`src/rtl/dcd_search_ctrl.sv`:
```
// Search sequencer for the per-bin SAT engine: decide -> propagate -> analyse -> backtrack
// until all variables are assigned (SAT) or a level-0 conflict is found (UNSAT).
module dcd_search_ctrl #(
  parameter int NUM_VARS  = 8,
  parameter int WIDTH_LVL = 16,
  parameter int WIDTH_CNT = 16
) (
  input  logic                 clk,
  input  logic                 rst,
  input  logic                 start_i,
  input  logic                 abort_i,
  input  logic [WIDTH_LVL-1:0] start_lvl_i,
  output logic                 load_lvl_en_o,
  output logic [WIDTH_LVL-1:0] load_lvl_o,
  output logic                 decision_pulse_o,
  input  logic                 decision_done_i,
  input  logic [NUM_VARS-1:0]  index_decided_i,
  input  logic [WIDTH_LVL-1:0] cur_lvl_i,
  output logic                 apply_bkt_o,
  output logic [WIDTH_LVL-1:0] bkt_lvl_o,
  output logic                 bcp_start_o,
  input  logic                 bcp_done_i,
  input  logic                 conflict_i,
  output logic                 ana_start_o,
  input  logic                 ana_done_i,
  input  logic [WIDTH_LVL-1:0] ana_lvl_i,
  output logic                 busy_o,
  output logic                 done_o,
  output logic                 sat_o,
  output logic                 unsat_o,
  output logic [WIDTH_CNT-1:0] n_dec_o,
  output logic [WIDTH_CNT-1:0] n_cfl_o
);

  typedef enum logic [3:0] {
    S_IDLE, S_LOAD, S_BCP, S_W_BCP, S_DEC, S_W_DEC, S_ANA, S_W_ANA, S_BKT, S_FIN
  } state_t;

  state_t state, state_nxt;

  logic load_en_nxt, dec_nxt, bkt_nxt, bcp_nxt, ana_nxt, busy_nxt, done_nxt;
  logic accept, cfl_hit, dec_hit, fin_enter;

  assign accept    = (state == S_IDLE) && start_i && !abort_i;
  assign cfl_hit   = (state == S_W_BCP) && bcp_done_i && conflict_i && !abort_i;
  assign dec_hit   = (state == S_W_DEC) && decision_done_i && (index_decided_i != '0) && !abort_i;
  assign fin_enter = (state_nxt == S_FIN);

  always_ff @(posedge clk) begin
    if (!rst) state <= S_IDLE;
    else      state <= state_nxt;
  end

  always_comb begin
    state_nxt = state;
    if (abort_i) begin
      state_nxt = S_IDLE;
    end else begin
      unique case (state)
        S_IDLE:  if (start_i) state_nxt = S_LOAD;
        S_LOAD:  state_nxt = S_BCP;
        S_BCP:   state_nxt = S_W_BCP;
        S_W_BCP: if (bcp_done_i) begin
                   if (!conflict_i)          state_nxt = S_DEC;
                   else if (cur_lvl_i == '0) state_nxt = S_FIN;
                   else                      state_nxt = S_ANA;
                 end
        S_DEC:   state_nxt = S_W_DEC;
        S_W_DEC: if (decision_done_i)
                   state_nxt = (index_decided_i == '0) ? S_FIN : S_BCP;
        S_ANA:   state_nxt = S_W_ANA;
        S_W_ANA: if (ana_done_i) state_nxt = S_BKT;
        S_BKT:   state_nxt = S_BCP;
        S_FIN:   state_nxt = S_IDLE;
        default: state_nxt = S_IDLE;
      endcase
    end
  end

  // Strobes are decoded from the next state and registered, so each is high exactly while in its state.
  always_comb begin
    load_en_nxt = (state_nxt == S_LOAD);
    bcp_nxt     = (state_nxt == S_BCP);
    dec_nxt     = (state_nxt == S_DEC);
    ana_nxt     = (state_nxt == S_ANA);
    bkt_nxt     = (state_nxt == S_BKT);
    done_nxt    = (state_nxt == S_FIN);
    busy_nxt    = (state_nxt != S_IDLE);
  end

  always_ff @(posedge clk) begin
    if (!rst) begin
      load_lvl_en_o    <= 1'b0;
      decision_pulse_o <= 1'b0;
      apply_bkt_o      <= 1'b0;
      bcp_start_o      <= 1'b0;
      ana_start_o      <= 1'b0;
      busy_o           <= 1'b0;
      done_o           <= 1'b0;
      sat_o            <= 1'b0;
      unsat_o          <= 1'b0;
      load_lvl_o       <= '0;
      bkt_lvl_o        <= '0;
      n_dec_o          <= '0;
      n_cfl_o          <= '0;
    end else begin
      load_lvl_en_o    <= load_en_nxt;
      decision_pulse_o <= dec_nxt;
      apply_bkt_o      <= bkt_nxt;
      bcp_start_o      <= bcp_nxt;
      ana_start_o      <= ana_nxt;
      busy_o           <= busy_nxt;
      done_o           <= done_nxt;

      if (accept) begin
        sat_o      <= 1'b0;
        unsat_o    <= 1'b0;
        n_dec_o    <= '0;
        n_cfl_o    <= '0;
        load_lvl_o <= start_lvl_i + 1'b1;
      end
      if (cfl_hit && (n_cfl_o != '1)) n_cfl_o <= n_cfl_o + 1'b1;
      if (dec_hit && (n_dec_o != '1)) n_dec_o <= n_dec_o + 1'b1;
      if ((state == S_W_ANA) && ana_done_i && !abort_i) bkt_lvl_o <= ana_lvl_i + 1'b1;
      if (fin_enter) begin
        sat_o   <= (state == S_W_DEC);
        unsat_o <= (state == S_W_BCP);
      end
    end
  end

endmodule

```
`config.mk`:
```
export PLATFORM = asap7
export DESIGN_NAME = dcd_search_ctrl
export DESIGN_NICKNAME = d
export VERILOG_FILES = /design/src/rtl/dcd_search_ctrl.sv
export SDC_FILE = /design/constraint.sdc
export NUM_CORES = 1
export LEC_CHECK = 0
export ABC_CLOCK_PERIOD_IN_PS = 770
export BUFFER_PORTS_ARGS = -buffer_cell BUFx2_ASAP7_75t_R
export CAP_MARGIN = 20
export CORE_ASPECT_RATIO = 0.5
export CORE_MARGIN = 1
export CORE_UTILIZATION = 40
export CORNER = TC
export DETAILED_ROUTE_END_ITERATION = 7
export GPL_TIMING_DRIVEN = 0
export PLACE_DENSITY = 0.73
export SLEW_MARGIN = 30
export SYNTH_ARGS = -nofsm -noshare
export SYNTH_HDL_FRONTEND = slang
export SYNTH_SLANG_ARGS = --single-unit
```
`constraint.sdc`:
```
# times in ps, capacitances in fF
create_clock -name clk -period 770 [get_ports clk]
set_clock_uncertainty 20 [all_clocks]
set_input_delay 154 -clock clk [delete_from_list [all_inputs] [get_ports clk]]
set_output_delay 154 -clock clk [all_outputs]
set_load 1 [all_outputs]
```
==> qor_table.md <==
| Result | Value | Unit |
|---|---|---|
| Async set-reset flop share out of synthesis | 0 | - |
| Switching power | 0.0000559 | W |
| Post-synthesis share of cell area spent on full adders, half adders and majority gates | 0 | - |
| Clock share of power | 0.350 | - |
| Net Count, Synth | 581 | - |
| Share of synthesized area occupied by flip-flops and latches | 0.356 | - |
| Cell depth of the worst min-delay path | 1 | - |
| Worst reg-to-reg path cell count | 6 | - |
| Clk Latency, worst-skew pair | 64 | ps |
| Final Max Slew Viols | 0 | - |
| Number of different library cells in the post-synthesis netlist | 34 | - |
| Horizontal die dimension | 19.8 | um |
| Number of H-tree levels | 3 | - |
| Sort of element at the start of the critical path | input pin | - |
| Maximum number of pins on one net before global-route repair | 13 | - |
| Number of antenna-violating nets in the routed design | 0 | - |
| Final antenna diode count | 0 | - |
| Detailed-route DRC error count | 0 | - |
| Number of top-level pins | 137 | - |
| Post-synthesis cell count | 517 | - |
| Maximum fanout along the worst path | 10 | - |
| Share of the clock period used by the worst path after layout | 0.518 | - |
| First drt pass iteration count | 4 | - |
| Number of storage elements in the synthesis netlist | 77 | - |
| Row count | 32 | - |
| Summed instance area of the synthesized netlist | 63.1 | sq um |
| Top cell type by total area after synthesis | DFFHQNx1 | - |
| Most numerous cell in the Yosys netlist | INVx1 | - |
| Worst min-delay path class | reg -> reg | - |
| Post-CTS Setup Repair Bufs | 0 | - |
| Drt initial violations | 88 | - |
| Switching part of the total | 0.240 | - |
| Setup repair after global routing missed its margin | no | - |
| Share of total power in combinational logic | 0.131 | - |
| Final wirelength | 1370 | um |
| Clock root buffer | BUFx4 | - |
| Static leakage | 74.8 | nW |
| Resized cells post-CTS | 0 | - |
| Multi-input combinational cell area | 35.0 | sq um |
| Starting Density | 0.412 | - |
| Required arrival time at the worst endpoint | 800 | ps |
| Cell-internal power | 0.000177 | W |
| Fill cell total of the finished layout | 850 | - |
| Clock-pin slew reported for the worst setup and hold paths after clock tree synthesis | 24 | ps |
| Transition time at the pin with the least slew margin | 80.1 | ps |
| Number of violations of the max-capacitance limit | 0 | - |
| Syn Area/Cell | 0.122 | sq um |
| Area share of xor/xnor cells in the synthesized design | 0.0763 | - |
| Area share of the leading cell type in the synthesized netlist | 0.356 | - |
| Largest cells by area after synthesis | DFFHQNx1, OA21x2, INVx1 | - |
| Final critical path time including I/O delays and setup | 399 | ps |
| Number of vias per cell | 7.02 | - |
| Cts hold-fix bufs | 0 | - |
| Startpoint of the lowest-slack register-to-register path | n_dec_o[1]$_SDFFE_PN0P_ | - |
| GRT Util Overall | 0.0780 | - |
| Buffers on Ports | 135 | - |
| Sequential share of power | 0.519 | - |
| Area of the core | 153 | sq um |
| Most used DFF post-synth | DFFHQNx1 | - |
| Weighted congestion reported at the end of routability-driven placement | 0.556 | - |
| Most instantiated cells after synthesis | INVx1, DFFHQNx1, OA21x2 | - |
| Arr. time, crit path | 429 | ps |
| Via count of the first global-routing pass | 4871 | - |
| Via count of the routed design | 5133 | - |
| GRT Residual Overflow | 0 | - |
| Share of the synthesized area in compound gates (AO/OA/AOI/OAI) | 0.219 | - |
| Storage cell area | 22.5 | sq um |
| Largest family of logic cells by synthesized area | simple AND/OR/NAND/NOR gates | - |
| Final standard cell utilization of the core | 0.500 | - |
| Yosys warnings | 1 | - |
| Most Used Layer, Global Route | M2 | - |
| Endpoint type of the worst setup path | flop | - |
| Critical Path Source | abort_i | - |
| Peak Freq | 2510 | MHz |
| Y dimension of the die | 10.9 | um |
| Max Root-Sink Buffers | 2 | - |
| Final #Nets | 727 | - |
| Placed wire-length estimate after detailed placement | 1080 | um |
| Proportion of layout cells with a drive suffix above 1 | 0.459 | - |
| M4 demand-to-capacity share in global routing | 0.0292 | - |
| Worst r2r dst | n_dec_o[9]$_SDFFE_PN0P_ | - |
| Worst reg-to-reg setup slack | 396 | ps |
| Run status | finished clean | - |
| Worst slew slack as a fraction of its limit | 0.750 | - |
| Simple-Gate Fraction of Synth Area | 0.260 | - |
| End point of the worst hold path | n_cfl_o[11]$_SDFFE_PN0P_ | - |
| Synthesis-to-finish area growth | 21.4 | % |
| Die area | 215 | sq um |
| Worst Hold Margin | 44.5 | ps |
| Setup TNS | 0 | ps |
| Setup violators final | 0 | - |
| Global-route wire length before repair | 2200 | um |
| Critical setup path kind | in -> reg | - |
| Clk sink count | 77 | - |
| Final hold violation count | 0 | - |
| M3 demand-to-capacity share in global routing | 0.147 | - |
| CTS tree | done | - |
| Hold path startpoint | n_cfl_o[11]$_SDFFE_PN0P_ | - |
| PwrDens | 3040 | mW/mm^2 |
| DR WL/cell | 1.87 | um |
| Peak supply drop | 1.12 | mV |
| M2 capacity usage during global routing | 0.168 | - |
| Number of buffers created by CTS | 9 | - |
-- state kept, by name, summed over array words and instances, names as in the netlist, 4 cells and up --
register	cells
bkt_lvl_o	16
load_lvl_o	16
n_cfl_o	16
n_dec_o	16
state	4
-- cell type report --
| cell class | count | area share |
|---|---|---|
| Buffer | 19 | 0.0211 |
| Tap cell | 64 | 0.0244 |
| Clock inverter | 2 | 0.00190 |
| Inverter | 91 | 0.0520 |
| Timing Repair Buffer | 135 | 0.129 |
| Multi-Input combinational cell | 330 | 0.457 |
| Clock buffer | 13 | 0.0215 |
| Sequential cell | 77 | 0.293 |
-- per-layer routing --
metal,share of wire,wire (um)
M2,0.38,523
M3,0.46,630
M4,0.083,114
M5,0.074,101
M6,0,0
M7,0,0
-- cells in the final DEF, fill, tap and decap left out, types with 4 or more instances in the layout --
| cell | instances |
|---|---|
| XOR2x2 | 18 |
| AND4x1 | 13 |
| OAI22x1 | 4 |
| AOI21x1 | 5 |
| OAI21x1 | 8 |
| OA21x2 | 43 |
| AND2x2 | 18 |
| OR4x1 | 9 |
| OR3x1 | 14 |
| BUFx2 | 150 |
| OR2x2 | 13 |
| OA211x2 | 19 |
| NOR2x1 | 15 |
| NAND2x1 | 26 |
| OR5x1 | 7 |
| AO21x1 | 29 |
| AND5x1 | 9 |
| DFFHQNx1 | 77 |
| INVx1 | 91 |
| AND3x1 | 39 |
| AO21x2 | 5 |
| AO32x1 | 10 |
| BUFx4 | 9 |
| XNOR2x2 | 12 |
-- critical path, cell delays in order --
cell and delay, ps:
BUFx2 18, INVx1 36, AND5x1 68, OA21x2 31, BUFx6f 23, AND2x4 29
BUFx6f 24, AND3x1 25, AO21x1 16
-- how the worst max path moves through the flow --
stage                                     endpoint  slack (ps)  depth (start not counted)
after global placement    n_cfl_o[12]$_SDFFE_PN0P_         305                          9
after detailed placement  n_cfl_o[12]$_SDFFE_PN0P_         304                          9
after floorplan            n_cfl_o[5]$_SDFFE_PN0P_         347                          8
after CTS                 n_cfl_o[12]$_SDFFE_PN0P_         377                          9
final                      n_cfl_o[8]$_SDFFE_PN0P_         371                          9
after global routing       n_cfl_o[8]$_SDFFE_PN0P_         367                          9
-- power by group through the flow --
| stage | Sequential, W | Combinational, W | Clock [W] |
|---|---|---|---|
| 2_1_floorplan | 0.000126 | 0.0000189 | 0 |
| 3_3_place_gp | 0.000126 | 0.0000305 | 0 |
| 3_5_place_dp | 0.000126 | 0.0000307 | 0 |
| 4_1_cts | 0.000121 | 0.0000308 | 0.0000830 |
| 5_1_grt | 0.000121 | 0.0000321 | 0.0000865 |
| 6_report | 0.000121 | 0.0000306 | 0.0000815 |
-- cells by family after synthesis --
group / after synthesis
xor+xnor: 30
buf+inv: 110
flops: 77
simple gates: 172
compound gates: 128
-- stage by stage --
step / total power [W] / cells / worst slack [ps] / instance area [sq um]
2_1_floorplan: 0.000145 / 517 / 347 / 63.1
3_3_place_gp: 0.000157 / 716 / 305 / 74.8
3_5_place_dp: 0.000157 / 716 / 304 / 74.8
4_1_cts: 0.000235 / 731 / 377 / 76.6
5_1_grt: 0.000240 / 731 / 367 / 76.6
6_report: 0.000233 / 731 / 371 / 76.6
No activity file was read; power rests on OpenSTA's default activity.
